<file path="config.mk">
export PLATFORM = asap7
export DESIGN_NAME = io_out_bcd_display
export DESIGN_NICKNAME = d
export VERILOG_FILES = /design/src/rtl/io_disp_pkg.sv /design/src/rtl/seg7_decode.sv /design/src/rtl/io_out_bcd_display.sv
export SDC_FILE = /design/constraint.sdc
export NUM_CORES = 1
export LEC_CHECK = 0
export ABC_CLOCK_PERIOD_IN_PS = 326
export BUFFER_PORTS_ARGS = -buffer_cell BUFx4_ASAP7_75t_R
export CAP_MARGIN = 25
export CORE_UTILIZATION = 45
export CORNER = TC
export CTS_CLUSTER_SIZE = 8
export DETAILED_ROUTE_END_ITERATION = 8
export GPL_ROUTABILITY_DRIVEN = 0
export PLACE_DENSITY = 0.74
export SYNTH_ARGS = -nofsm -noshare
export SYNTH_HDL_FRONTEND = slang
export SYNTH_SLANG_ARGS = --single-unit
</file>
<file path="constraint.sdc">
# times in ps, capacitances in fF
create_clock -name clock -period 326 [get_ports clock]
set_input_delay 0 -clock clock [delete_from_list [all_inputs] [get_ports clock]]
set_output_delay 0 -clock clock [all_outputs]
set_load 2 [all_outputs]
</file>
<file path="src/rtl/io_disp_pkg.sv">
// io_disp_pkg: shared FSM encoding, 7-segment codes and overflow limit helper
package io_disp_pkg;
  typedef enum logic [1:0] {IDLE, CONV, LOAD} state_t;
  localparam logic [6:0] SEG_BLANK = 7'b1111111;
  localparam logic [6:0] SEG_DASH = 7'b0111111;
  localparam logic [9:0][6:0] SEG_CODES = {
    7'b0010000, 7'b0000000, 7'b1111000, 7'b0000010, 7'b0010010,
    7'b0011001, 7'b0110000, 7'b0100100, 7'b1111001, 7'b1000000
  };
  function automatic logic [63:0] pow10(input int n);
    logic [63:0] r;
    r = 64'd1;
    for (int i = 0; i < n; i++) r = r * 64'd10;
    return r;
  endfunction
endpackage

</file>
<file path="src/rtl/seg7_decode.sv">
// seg7_decode: BCD digit plus blank flag to active-low {g..a} segment code
module seg7_decode
  import io_disp_pkg::*;
(
  input  logic [3:0] bcd_i,
  input  logic       blank_i,
  output logic [6:0] seg_o
);
  always_comb seg_o = blank_i ? SEG_BLANK : (bcd_i <= 4'd9 ? SEG_CODES[bcd_i] : SEG_DASH);
endmodule

</file>
<file path="src/rtl/io_out_bcd_display.sv">
// io_out_bcd_display: shows a CPU out_port word as decimal on 7-segment digits
module io_out_bcd_display
  import io_disp_pkg::*;
#(
  parameter int DATA_W = 32,
  parameter int NUM_DIGITS = 6,
  parameter bit BLANK_LZ = 1'b1
) (
  input  logic                    clock,
  input  logic                    reset,
  input  logic [DATA_W-1:0]       value,
  output logic [7*NUM_DIGITS-1:0] seg,
  output logic                    busy,
  output logic                    done,
  output logic                    ovf
);
  localparam int BW = 4 * NUM_DIGITS;
  localparam int CW = $clog2(DATA_W + 1);
  localparam logic [63:0] LIMIT = pow10(NUM_DIGITS) - 64'd1;
  state_t state_q, state_d;
  logic [DATA_W-1:0] last_q, last_d, sh_q, sh_d;
  logic [BW-1:0] bcd_q, bcd_d, adj;
  logic [CW-1:0] cnt_q, cnt_d;
  logic pend_q, pend_d, done_q, done_d, ovf_q, ovf_d;
  logic [7*NUM_DIGITS-1:0] seg_q, seg_d, dec, rst_seg;
  logic [NUM_DIGITS-1:0] blank;
  logic z;
  always_comb begin
    adj = bcd_q;
    blank = '0;
    rst_seg = '0;
    z = 1'b1;
    for (int i = NUM_DIGITS - 1; i >= 0; i--) begin
      adj[4*i+:4] = bcd_q[4*i+:4] >= 4'd5 ? bcd_q[4*i+:4] + 4'd3 : bcd_q[4*i+:4];
      z = z && (bcd_q[4*i+:4] == 4'd0);
      blank[i] = BLANK_LZ && (i != 0) && z;
      rst_seg[7*i+:7] = (i == 0 || !BLANK_LZ) ? SEG_CODES[0] : SEG_BLANK;
    end
  end
  for (genvar i = 0; i < NUM_DIGITS; i++) begin : g_dec
    seg7_decode u_dec (.bcd_i(bcd_q[4*i+:4]), .blank_i(blank[i]), .seg_o(dec[7*i+:7]));
  end
  always_comb begin
    state_d = state_q;
    last_d = last_q;
    sh_d = sh_q;
    bcd_d = bcd_q;
    cnt_d = cnt_q;
    pend_d = pend_q;
    done_d = 1'b0;
    ovf_d = ovf_q;
    seg_d = seg_q;
    case (state_q)
      IDLE: begin
        pend_d = 64'(value) > LIMIT;
        if (value != last_q) begin
          last_d = value;
          sh_d = value;
          bcd_d = '0;
          cnt_d = '0;
          state_d = CONV;
        end
      end
      CONV: begin
        bcd_d = {adj[BW-2:0], sh_q[DATA_W-1]};
        sh_d = {sh_q[DATA_W-2:0], 1'b0};
        cnt_d = cnt_q + 1'b1;
        state_d = cnt_q == CW'(DATA_W - 1) ? LOAD : CONV;
      end
      LOAD: begin
        seg_d = pend_q ? {NUM_DIGITS{SEG_DASH}} : dec;
        ovf_d = pend_q;
        done_d = 1'b1;
        state_d = IDLE;
      end
      default: state_d = IDLE;
    endcase
  end
  always_ff @(posedge clock) begin
    if (reset) begin
      state_q <= IDLE;
      last_q <= '0;
      sh_q <= '0;
      bcd_q <= '0;
      cnt_q <= '0;
      pend_q <= 1'b0;
      done_q <= 1'b0;
      ovf_q <= 1'b0;
      seg_q <= rst_seg;
    end else begin
      state_q <= state_d;
      last_q <= last_d;
      sh_q <= sh_d;
      bcd_q <= bcd_d;
      cnt_q <= cnt_d;
      pend_q <= pend_d;
      done_q <= done_d;
      ovf_q <= ovf_d;
      seg_q <= seg_d;
    end
  end
  assign seg = seg_q;
  assign busy = state_q != IDLE;
  assign done = done_q;
  assign ovf = ovf_q;
endmodule

</file>
# Word-level counts from Yosys, hierarchy flattened
# Memory sizes are Yosys's and may differ from the RTL's. A register that Yosys moved wholly into a read port is not among the register bits.
# Cells that the tools add are included.
[classes] addsub=7 order_cmp=19 n_eq_ne=5 muxes=46 reduce_logical=14
[ops] op="7-bit 2-to-1 mux" n=17
[ops] op="4-bit 2-to-1 mux" n=17
[ops] op="32-bit case mux with 2 select lines" n=1
[ops] op="24-bit case mux with 2 select lines" n=1
[ops] op="42-bit 2-to-1 mux" n=1
[ops] op="32-bit by 20-bit > comparator with 1-bit output (second input constant)" n=1
[ops] op="32-bit 2-to-1 mux" n=1
[ops] op="32-bit != test" n=1
[ops] op="4-bit by 5-bit less-than comparator with 1-bit output (second input constant)" n=6
[ops] op="4-bit by 3-bit greater-or-equal comparator with 1-bit output (second input constant)" n=6
[ops] op="4-bit less-or-equal comparator (second input constant)" n=6
[ops] op="24-bit 2-to-1 mux" n=1
[ops] op="4-bit by 2-bit adder with 4-bit output (second input constant)" n=5
[ops] op="4-bit logical NOT" n=5
[ops] op="6-bit case mux with 2 select lines" n=1
[ops] op="6-bit by 1-bit adder with 6-bit output (second input constant)" n=1
[ops] op="6-bit by 5-bit equality test with 1-bit output (second input constant)" n=1
[ops] op="6-bit 2-to-1 mux" n=1
[ops] op="1-bit logical AND" n=4
[ops] op="2-bit 2-to-1 mux" n=2
[ops] op="2-bit case mux with 2 select lines" n=1
[ops] op="2-bit AND reduction" n=2
[ops] op="2-bit nonzero test" n=2
[ops] op="3-bit by 2-bit adder with 3-bit output (second input constant)" n=1
[ops] op="6 further kinds" n=6
[totals] regBits=141 romBits=672 inputBits=34 out_inout_bits=45 elab_cells=106 memories=6
[memory_table] memory="(no name shown)" words=16 word_bits=7 rd=1 rd_clocked_by_memory_dff=1 write_ports=0 line_no="seg7_decode.sv:9" rtl="always_comb seg_o = blank_i ? SEG_BLANK : (bcd_i <= 4'd9 ? SEG_CODES[bcd_i] : SEG_DASH);"
[memory_table] memory="(no name shown)" words=16 word_bits=7 rd=1 rd_clocked_by_memory_dff=1 write_ports=0 line_no="seg7_decode.sv:9"
[memory_table] memory="(no name shown)" words=16 word_bits=7 rd=1 rd_clocked_by_memory_dff=1 write_ports=0 line_no="seg7_decode.sv:9"
[memory_table] memory="(no name shown)" words=16 word_bits=7 rd=1 rd_clocked_by_memory_dff=1 write_ports=0 line_no="seg7_decode.sv:9"
[memory_table] memory="(no name shown)" words=16 word_bits=7 rd=1 rd_clocked_by_memory_dff=1 write_ports=0 line_no="seg7_decode.sv:9"
[memory_table] memory="(no name shown)" words=16 word_bits=7 rd=1 rd_clocked_by_memory_dff=1 write_ports=0 line_no="seg7_decode.sv:9"

# Longest topological paths before layout
# Gate-level depths: netlist of run 1.
[logic_depth] depth_word=7 mapped_depth=10 ltp_nobuf=8

# Hierarchy
# A second synthesis of run 1 with hierarchy kept.
[hier_totals] hier_cells=1017 hier_area_um2=126.015
[by_module_without_submodules] mod="io_out_bcd_display" n_inst=1 cells_per_inst=837 area_each_um2=108.694 seq_area_each_um2=41.116
[by_module_without_submodules] mod="seg7_decode (g_dec[2].u_dec ...)" n_inst=4 cells_per_inst=29 area_each_um2=2.931 seq_area_each_um2=0.000
[by_module_without_submodules] mod="seg7_decode (g_dec[0].u_dec ...)" n_inst=2 cells_per_inst=32 area_each_um2=2.799 seq_area_each_um2=0.000

# Least setup slack after synthesis of run 1
# Ideal clock, no wire load.
[synth_timing] path_type="flip-flop to flip-flop" from="register last_q[30]" to="register with a tool-made name" setup_ps=20.3 t_arrival_ps=350.0 t_required_ps=305.7 slack_ps=-44.2 stages_incl_launch_ff=11 n_path_buf=3 period_less_slack_ps=370.2 cell_sequence="DFFHQNx1 > XNOR2x1 > OR4x1 > OR5x1 > BUFx3 > OR4x1 > BUFx6f > BUFx6f > OA21x2 > XNOR2x2 > AND3x1"
[synth_lines] item="from (decl)" line_no="io_out_bcd_display.sv:21" rtl="logic [DATA_W-1:0] last_q, last_d, sh_q, sh_d;"
[synth_lines] item="from (signal assigned)" line_no="io_out_bcd_display.sv:92" rtl="last_q <= last_d;"

==> results.sh, run 1 <==
export IMPL_outcome="finished with violations"
export IMPL_violations="negative setup slack"
export IMPL_firstDrtPassIters=4
export IMPL_groute_layer_m2_usage_pct=19.9
export IMPL_synth_seq_cells=183
export IMPL_vdd_ir_drop_max_mv=3.31
export IMPL_syn_cell_area_um2=131
export IMPL_dieWidth_um=19.1
export IMPL_arrival_ps=458
export IMPL_ios=79
export IMPL_final_cells=1340
export IMPL_seq_area_frac_synth_pct=40.7
export IMPL_start_util_pct=46.1
export IMPL_use_m3_pct=19.5
export IMPL_hold_viol=0
export IMPL_clkTransAtPathRegs_ps=19
export IMPL_period_share_pct=118
export IMPL_track_usage_pct=8.97
export IMPL_routed_wl_mm=2.73
export IMPL_layout_commonest_cell="DFFHQNx1"
export IMPL_numClockSinks=183
export IMPL_syn_inst=950
export IMPL_drt_antenna_violating_nets=0
export IMPL_core_area_um2=285
export IMPL_powerDensity_nw_per_um2=8670
export IMPL_drc=0
export IMPL_critPathLaunchType="flip-flop"
export IMPL_die_area_um2=364
export IMPL_placement_setup_worst_slack_ps=-58.2
export IMPL_max_freq_ghz=2.59
export IMPL_nFillCells=1279
export IMPL_synthFlopType="DFFHQNx1"
export IMPL_rsz0062_at_grt="true"
export IMPL_nets=1237
export IMPL_crit_path_max_fanout=8
export IMPL_ys_warn_count=1
export IMPL_drive_above_1_share_pct=47.3
export IMPL_placed_cells_incl_taps=1205
export IMPL_finClkSkew_ps=6.41
export IMPL_tightest_slew_ps=126
export IMPL_maxCapViolCount=0
export IMPL_row_count=62
export IMPL_ctsHtreeMaxLevel=4
export IMPL_setup_ws_ps=-59.7
export IMPL_m4_usage_pct=2.10
export IMPL_post_route_min_period_ps=386
export IMPL_async_flop_share_pct=0
export IMPL_routedWlPerCell_um=2.04
export IMPL_power_total_w=0.00145
export IMPL_syn_nets=984
export IMPL_crit_type="flip-flop to flip-flop"
export IMPL_worstPathRequired_ps=398
export IMPL_num_antenna_cells=0
export IMPL_clock_latency_ps=87
export IMPL_cts_tree="built"
export IMPL_slew_headroom_pct=60.5
export IMPL_fp_dieH_um=19.1
export IMPL_vias=9768
export IMPL_port_buffer_count=78
export IMPL_initialDrtViolationCount=300
export IMPL_grt_busiest_layer="M2"
export IMPL_grt_pass1_wl_mm=4.31
export IMPL_maxSlewViolCount=0
export IMPL_syn_to_final_growth_pct=27.3
export IMPL_via_per_inst=7.29
export IMPL_grt_pass1_vias=9011
export IMPL_setup_violations=134
export IMPL_clock_path_buffers=2
export IMPL_clockRootBuffer="BUFx4"
export IMPL_grt_max_degree=60
export IMPL_total_leakage_power_nw=172
export IMPL_hold_path_class="input pin to flip-flop"
export IMPL_overflow=0
export IMPL_synth_distinct_cells=40
export IMPL_cts_made_buffers=17
export IMPL_dpl_hpwl_mm=1.79
export IMPL_final_cell_mix="DFFHQNx1 (182), BUFx3 (117), NAND2x1 (108), OA211x2 (79), BUFx4 (79)"
export IMPL_syn_avg_cell_area_um2=0.138
export IMPL_end_kind="flip-flop"
-- Yosys cell counts (6+ instances only) --
| library cell | count | share of area [%] |
|---|---|---|
| AND2x2 | 24 | 1.6 |
| AND3x1 | 32 | 2.1 |
| AND4x1 | 8 | 0.62 |
| AO21x1 | 50 | 3.3 |
| AO221x1 | 12 | 1.3 |
| AO22x1 | 6 | 0.60 |
| AO32x1 | 31 | 2.8 |
| AOI211x1 | 33 | 4.4 |
| AOI21x1 | 9 | 0.80 |
| BUFx2 | 52 | 2.9 |
| BUFx3 | 10 | 0.67 |
| DFFHQNx1 | 183 | 41 |
| INVx1 | 82 | 2.7 |
| NAND2x1 | 133 | 8.9 |
| NOR2x1 | 6 | 0.40 |
| OA211x2 | 79 | 7.0 |
| OA21x2 | 31 | 2.4 |
| OA22x2 | 9 | 1.0 |
| OAI21x1 | 15 | 1.3 |
| OR2x2 | 6 | 0.40 |
| OR3x1 | 22 | 1.5 |
| OR4x1 | 16 | 1.2 |
| OR5x1 | 14 | 1.2 |
| XNOR2x1 | 16 | 2.1 |
| XNOR2x2 | 26 | 3.2 |
| XOR2x2 | 7 | 0.86 |
-- per-stage QoR --
step	cell area (um^2)	setup TNS [ps]	hold WS [ps]	util, %
global route	167	-6819	2.72	58.7
finish	167	-5994	6.26	58.7
global placement	149	-4087	47.7	52.3
floorplan	132	-3206	19.4	-
CTS	164	-5224	4.58	57.5
detailed placement	149	-4235	47.7	52.3
-- worst max-delay path, cell delays in order, from the launching register on --
cell and delay [ps]:
DFFHQNx1 62, XNOR2x1 27, OR4x1 43, OR5x1 52, OR4x2 53, BUFx6f 26, OAI21x1 23, BUFx3 29
MAJx2 26, AND3x1 24
-- layout make-up --
type	instances	area [um^2]	area share, %
Tap cell	124	3.62	2.16
Timing Repair Buffer	302	29.3	17.5
Clock inverter	12	2.23	1.33
Multi-Input combinational cell	615	70.5	42.2
Sequential cell	183	53.4	31.9
Clock buffer	20	4.36	2.61
Inverter	84	3.81	2.28
-- power by group --
part | switching (W) | internal [W]
Clock | 0.000287 | 0.000308
Sequential | 0.0000116 | 0.000678
Combinational | 0.0000736 | 0.0000909
-- cell families after synthesis --
kind of cell | count (synthesis) | synth area share, %
simple gates | 279 | 19.8
flops | 183 | 40.7
buf+inv | 154 | 7.26
xor+xnor | 49 | 6.17
compound gates | 280 | 25.6
fa+ha+maj | 5 | 0.500
-- layer usage --
layer  wire length (um)  up-vias
M7                    0        -
M6                    0        0
M5                   40        0
M4                  264       53
M3                 1450      573
M2                  981     5286
M1                    -     3856
-- final timing paths --
kind,start,end,slack [ps],cells after the start
max,last_q[19]$_SDFFE_PP0P_,flip-flop,-60,9
min,value[8],last_q[8]$_SDFFE_PP0P_,6,5
max reg2reg,last_q[19]$_SDFFE_PP0P_,flip-flop,-60,9
min reg2reg,sh_q[27]$_SDFFE_PP0P_,sh_q[27]$_SDFFE_PP0P_,57,1
-- repair_timing --
action	CTS	global route
gates resized for setup	30	37
pin swaps	43	43
setup endpoints to repair	137	143
setup buffers	11	8
hold buffers	75	0
hold endpoints to repair	97	0
gates cloned	5	4
Note: power is estimated with default switching activity, not from simulation.
==> run 2: changes to the inputs <==
Settings changed: SYNTH_HIERARCHICAL set to 1, SYNTH_MINIMUM_KEEP_SIZE set to 0.
==> results.sh, run 2 <==
export IMPL_outcome="finished with violations"
export IMPL_violations="negative setup slack"
export IMPL_synth_distinct_cells=36
export IMPL_crit_type="flip-flop to flip-flop"
export IMPL_powerDensity_nw_per_um2=8420
export IMPL_track_usage_pct=8.45
export IMPL_end_kind="flip-flop"
export IMPL_regToRegSetupSlack_ps=-33
export IMPL_ff2ff_path_depth=12
export IMPL_row_count=61
export IMPL_setup_tns_final_ps=-134
export IMPL_die_area_um2=351
export IMPL_cts_made_buffers=17
export IMPL_startpoint="bcd_q[23]$_SDFFE_PP0P_"
export IMPL_placement_setup_worst_slack_ps=-36.0
export IMPL_crit_cells=12
export IMPL_crit_path_max_fanout=2
export IMPL_setup_ws_ps=-33.4
export IMPL_drive_above_1_share_pct=40.6
export IMPL_p_sw_w=0.000314
export IMPL_pwr_share_clk_pct=45.1
export IMPL_firstDrtPassIters=3
export IMPL_slew_headroom_pct=60.2
export IMPL_worst_path_max_delay_cell="DFFHQNx1"
export IMPL_vdd_ir_drop_max_mv=5.33
export IMPL_async_flop_share_pct=0
export IMPL_overflow=0
export IMPL_num_antenna_cells=0
export IMPL_cp_num_buf_inv=1
export IMPL_clockRootBuffer="BUFx4"
export IMPL_fp_dieH_um=18.7
export IMPL_routed_wl_mm=2.40
export IMPL_p_int_w=0.000935
export IMPL_ios=79
export IMPL_hold_path_class="input pin to flip-flop"
export IMPL_core_area_um2=275
export IMPL_largest_reg_flops=42
export IMPL_critPathLaunchType="flip-flop"
export IMPL_power_total_w=0.00125
export IMPL_nFillCells=1376
export IMPL_yosysMostFrequentCell="DFFHQNx1"
export IMPL_synth_commonest_cells="DFFHQNx1 (141), NAND2x1 (124), INVx1 (120)"
export IMPL_post_route_min_period_ps=359
export IMPL_dieWidth_um=18.7
export IMPL_synth_seq_cells=141
export IMPL_cpMostUsedCell="AND5x2"
export IMPL_seq_area_frac_synth_pct=32.6
export IMPL_swShare_pct=25.1
export IMPL_timing_rr_start="bcd_q[23]$_SDFFE_PP0P_"
export IMPL_netlist_area_leader_share_pct=32.6
export IMPL_rsz0062_at_grt="true"
export IMPL_clock_latency_ps=87
export IMPL_drc=0
export IMPL_seqPwrFrac_pct=43.1
export IMPL_synth_area_leaders="DFFHQNx1 (33%), NAND2x1 (8.6%), OA211x2 (7.3%)"
export IMPL_final_cells=1323
export IMPL_vias=9143
export IMPL_finClkSkew_ps=7.78
export IMPL_grt_pass1_wl_mm=3.94
export IMPL_nets=1222
export IMPL_critPathMaxStageDelay_ps=63
export IMPL_endpoint="seg[10]$_SDFFE_PP1P_"
export IMPL_period_share_pct=110
export IMPL_ys_warn_count=38
export IMPL_crit_path_cell_trace="NAND2x2 -> NOR2x2 -> AND5x2 -> AND5x2 -> AND5x2 -> AND5x2 -> AO21x1 -> AO21x1 -> AO21x1 -> NAND2x1 -> OA211x2 -> INVx2"
export IMPL_syn_avg_cell_area_um2=0.124
export IMPL_multi_input_area_um2=71.5
export IMPL_final_cell_mix="DFFHQNx1 (140), NAND2x1 (124), INVx1 (119), AO21x1 (99), BUFx2 (98)"
export IMPL_maxSlewViolCount=0
export IMPL_placed_cells_incl_taps=1185
export IMPL_syn_to_final_growth_pct=17.8
export IMPL_tightest_slew_ps=127
export IMPL_synth_top_cell_by_area="DFFHQNx1"
export IMPL_layout_commonest_cell="DFFHQNx1"
export IMPL_synthFlopType="DFFHQNx1"
export IMPL_setup_violations=8
export IMPL_ctsHtreeMaxLevel=4
export IMPL_maxCapViolCount=0
export IMPL_start_util_pct=45.9
export IMPL_worstPathRequired_ps=398
export IMPL_p_comb_share_pct=11.8
export IMPL_port_buffer_count=78
export IMPL_numClockSinks=141
export IMPL_total_leakage_power_nw=152
export IMPL_cts_tree="built"
export IMPL_dpl_hpwl_mm=1.55
export IMPL_clock_path_buffers=2
export IMPL_drt_antenna_violating_nets=0
export IMPL_grt_pass1_vias=8462
export IMPL_hold_viol=0
export IMPL_initialDrtViolationCount=207
export IMPL_max_freq_ghz=2.78
export IMPL_reg2reg_to="seg[10]$_SDFFE_PP1P_"
export IMPL_routedWlPerCell_um=1.81
export IMPL_arrival_ps=431
export IMPL_clkTransAtPathRegs_ps=16
export IMPL_path_delay_family="simple AND/OR/NAND/NOR gates"
export IMPL_grt_max_degree=59
export IMPL_syn_cell_area_um2=126
export IMPL_syn_inst=1017
export IMPL_seqCellArea_um2=41.1
export IMPL_via_per_inst=6.91
## run 2: worst min path at each step
stage	start	endpoint	slack, ps	depth (start not counted)
2_1_floorplan	value[10]	last_q[10]$_SDFFE_PP0P_	19	1
3_3_place_gp	value[5]	last_q[5]$_SDFFE_PP0P_	47	2
3_5_place_dp	value[4]	last_q[4]$_SDFFE_PP0P_	47	2
4_1_cts	value[11]	sh_q[11]$_SDFFE_PP0P_	3	6
5_1_grt	value[15]	sh_q[15]$_SDFFE_PP0P_	1	6
6_report	reset	bcd_q[0]$_SDFFE_PP0P_	4	4
## run 2: final cells by class
type / instances / share of cell area [%]
Clock buffer: 20 / 3.15
Clock inverter: 12 / 0.913
Inverter: 122 / 3.64
Multi-Input combinational cell: 670 / 48.2
Sequential cell: 141 / 27.7
Tap cell: 122 / 2.40
Tie cell: 6 / 0.177
Timing Repair Buffer: 230 / 13.8
## run 2: worst min-delay path, stage by stage
cell and delay (ps):
BUFx2 13, BUFx4 24, BUFx3 46, AOI21x1 17
## run 2: kinds of logic (layout without fill, tap and decap cells)
kind of cell,count (synthesis),in the layout,synth area share (%)
other,1,6,0.0347
buffers and inverters,205,384,10.6
and+or+nand+nor,318,318,23.8
xor gates and xnor gates,33,33,4.21
DFF,141,141,32.6
AOI/OAI and AO/OA,319,319,28.7
## run 2: layer usage
layer  part of all wire (%)  routed length, um  GRT usage [%]  up-vias
M7                        0                  0              0        -
M6                        0                  0              0        0
M5                      2.2                 52           2.13        0
M4                      7.3                174           2.13       52
M3                       51               1220           17.0      360
M2                       40                955           19.9     4907
M1                        -                  -              -     3824
## run 2: repair_timing
action                     4_1_cts  5_1_grt
resized for setup                1        4
pin swaps                        5        6
setup endpoints to repair        8       49
setup buffers                    2        7
hold endpoints to repair        87        0
hold buffers                    98        0
## run 2: stage by stage
step / area [um^2] / hold WS [ps] / utilization (%)
after CTS: 148 / 2.65 / 53.8
after floorplan: 126 / 19.4 / -
after detailed placement: 134 / 46.6 / 48.9
after global placement: 134 / 46.7 / 48.9
after global routing: 148 / 1.01 / 54.0
final: 148 / 4.24 / 54.0
## run 2: power groups by stage
stage	logic, W	clock network (W)	registers, W
finish	0.000147	0.000564	0.000539
global route	0.000154	0.000584	0.000539
CTS	0.000144	0.000566	0.000540
detailed placement	0.000123	0	0.000556
global placement	0.000122	0	0.000556
floorplan	0.0000984	0	0.000555
==> run 3: changes to the inputs <==
Settings changed: CORE_UTILIZATION 45 to 54, PLACE_DENSITY 0.74 to 0.85.
==> results.sh, run 3 (same netlist as run 2, synthesis figures left out) <==
export IMPL_outcome="finished with violations"
export IMPL_violations="negative setup slack"
export IMPL_grt_max_degree=67
export IMPL_hold_path_class="input pin to flip-flop"
export IMPL_setup_violations=11
export IMPL_start_util_pct=54.7
export IMPL_total_leakage_power_nw=158
export IMPL_placed_area_um2=134
export IMPL_track_usage_pct=9.78
export IMPL_end_kind="flip-flop"
export IMPL_period_share_pct=109
export IMPL_cts_tree="built"
export IMPL_rsz0062_at_grt="true"
export IMPL_critPathLaunchType="flip-flop"
export IMPL_via_per_inst=7.11
export IMPL_final_cells=1329
export IMPL_clock_path_buffers=2
export IMPL_hold_viol=0
export IMPL_fp_dieH_um=17.3
export IMPL_grt_pass1_vias=8662
export IMPL_numClockSinks=141
export IMPL_firstDrtPassIters=4
export IMPL_crit_path_max_fanout=2
export IMPL_layout_commonest_cell="DFFHQNx1"
export IMPL_grt_pass1_wl_mm=3.97
export IMPL_syn_to_final_growth_pct=19.6
export IMPL_final_cell_mix="DFFHQNx1 (140), NAND2x1 (124), INVx1 (120), AO21x1 (99), BUFx2 (97)"
export IMPL_setup_ws_ps=-29.6
export IMPL_clockRootBuffer="BUFx4"
export IMPL_cpMostUsedCell="AND5x2"
export IMPL_num_antenna_cells=0
export IMPL_nets=1238
export IMPL_max_freq_ghz=2.81
export IMPL_initialDrtViolationCount=265
export IMPL_crit_path_cell_trace="NAND2x2 -> NOR2x2 -> AND5x2 -> AND5x2 -> AND5x2 -> AND5x2 -> AO21x1 -> AO21x1 -> AO21x1 -> NAND2x1 -> OA211x2 -> INVx1"
export IMPL_die_area_um2=298
export IMPL_vdd_ir_drop_max_mv=4.33
export IMPL_port_buffer_count=78
export IMPL_dpl_hpwl_mm=1.54
export IMPL_drt_antenna_violating_nets=0
export IMPL_critPathMaxStageDelay_ps=62
export IMPL_worst_path_max_delay_cell="DFFHQNx1"
export IMPL_final_cell_area_um2=151
export IMPL_overflow=0
export IMPL_cts_made_buffers=17
export IMPL_drive_above_1_share_pct=41.5
export IMPL_row_count=56
export IMPL_ios=79
export IMPL_post_route_min_period_ps=356
export IMPL_power_total_w=0.00129
export IMPL_worstPathRequired_ps=398
export IMPL_maxSlewViolCount=0
export IMPL_ctsHtreeMaxLevel=4
export IMPL_clkTransAtPathRegs_ps=15
export IMPL_arrival_ps=427
export IMPL_placed_cells_incl_taps=1175
export IMPL_crit_type="flip-flop to flip-flop"
export IMPL_maxCapViolCount=0
export IMPL_vias=9443
export IMPL_finClkSkew_ps=5.79
export IMPL_slew_headroom_pct=56.8
export IMPL_core_area_um2=230
export IMPL_tightest_slew_ps=138
export IMPL_routedWlPerCell_um=1.88
export IMPL_largest_reg_flops=42
export IMPL_dieWidth_um=17.3
export IMPL_routed_wl_mm=2.50
export IMPL_powerDensity_nw_per_um2=8540
export IMPL_clock_latency_ps=85
export IMPL_drc=0
-- run 3: cell types whose count changed in the layout (fill, tap and decap cells not counted), moves of 2 or more --
cell     change
INVx6        -2
BUFx12f      +3
BUFx4f       +3
BUFx3        +6
BUFx6f       +7
-- run 3: final timing paths --
kind / start / to / slack (ps) / cells past startpoint
worst max-delay path: bcd_q[21]$_SDFFE_PP0P_ / seg[10]$_SDFFE_PP1P_ / -30 / 12
worst max register to register: bcd_q[21]$_SDFFE_PP0P_ / seg[10]$_SDFFE_PP1P_ / -30 / 12
worst min-delay path: reset / bcd_q[6]$_SDFFE_PP0P_ / 2 / 4
worst min register to register: cnt_q[5]$_SDFFE_PP0P_ / state_q[1]$_SDFFE_PP0P_ / 51 / 1
-- run 3: per-layer routing --
| layer | global-route usage, % | wire [um] |
|---|---|---|
| M5 | 2.28 | 47 |
| M3 | 20.4 | 1300 |
| M2 | 22.3 | 904 |
| M7 | 0 | 0 |
| M4 | 2.51 | 236 |
| M6 | 0 | 4 |
-- run 3: report_power, final --
| part | leakage, nW | switching [W] | internal [W] |
|---|---|---|---|
| clock network | 9.29 | 0.000224 | 0.000372 |
| registers | 31.1 | 0.0000118 | 0.000528 |
| logic | 118 | 0.0000672 | 0.0000843 |
| total | 158 | 0.000303 | 0.000984 |
-- run 3: repair_timing --
item | 4_1_cts | 5_1_grt
pin swaps | 3 | 9
endpoints found under the setup margin | 13 | 64
gates resized for setup | 1 | 24
hold buffers | 97 | 0
endpoints found under the hold margin | 90 | 0
cloned | 0 | 4
setup buffers | 0 | 21
-- run 3: area by class of cell --
type	instances	area [um^2]
timing repair buffer	246	22.9
multi-input combinational	670	71.6
inverter	122	5.39
tap	112	3.27
sequential	141	41.1
clock buffer	24	5.55
fill	1021	79.5
clock inverter	8	0.700
tie	6	0.262
-- run 3: metrics by stage --
| step | utilization (%) | TNS [ps] | worst slack [ps] | hold WS (ps) |
|---|---|---|---|---|
| after floorplan | - | -456 | -83.2 | 19.4 |
| after global placement | 58.2 | -99.0 | -30.0 | 46.7 |
| after detailed placement | 58.2 | -135 | -33.7 | 46.9 |
| after CTS | 64.0 | -108 | -30.2 | 2.38 |
| after global routing | 65.5 | -402 | -41.9 | 0.490 |
| final | 65.5 | -201 | -29.6 | 2.50 |
-- run 3: worst max-delay path: cells and delay by family, from the launching register on --
| family | cells | cell delay [ps] |
|---|---|---|
| compound gates | 4 | 91 |
| simple gates | 7 | 179 |
| buf+inv | 1 | 9 |
| flops | 1 | 62 |
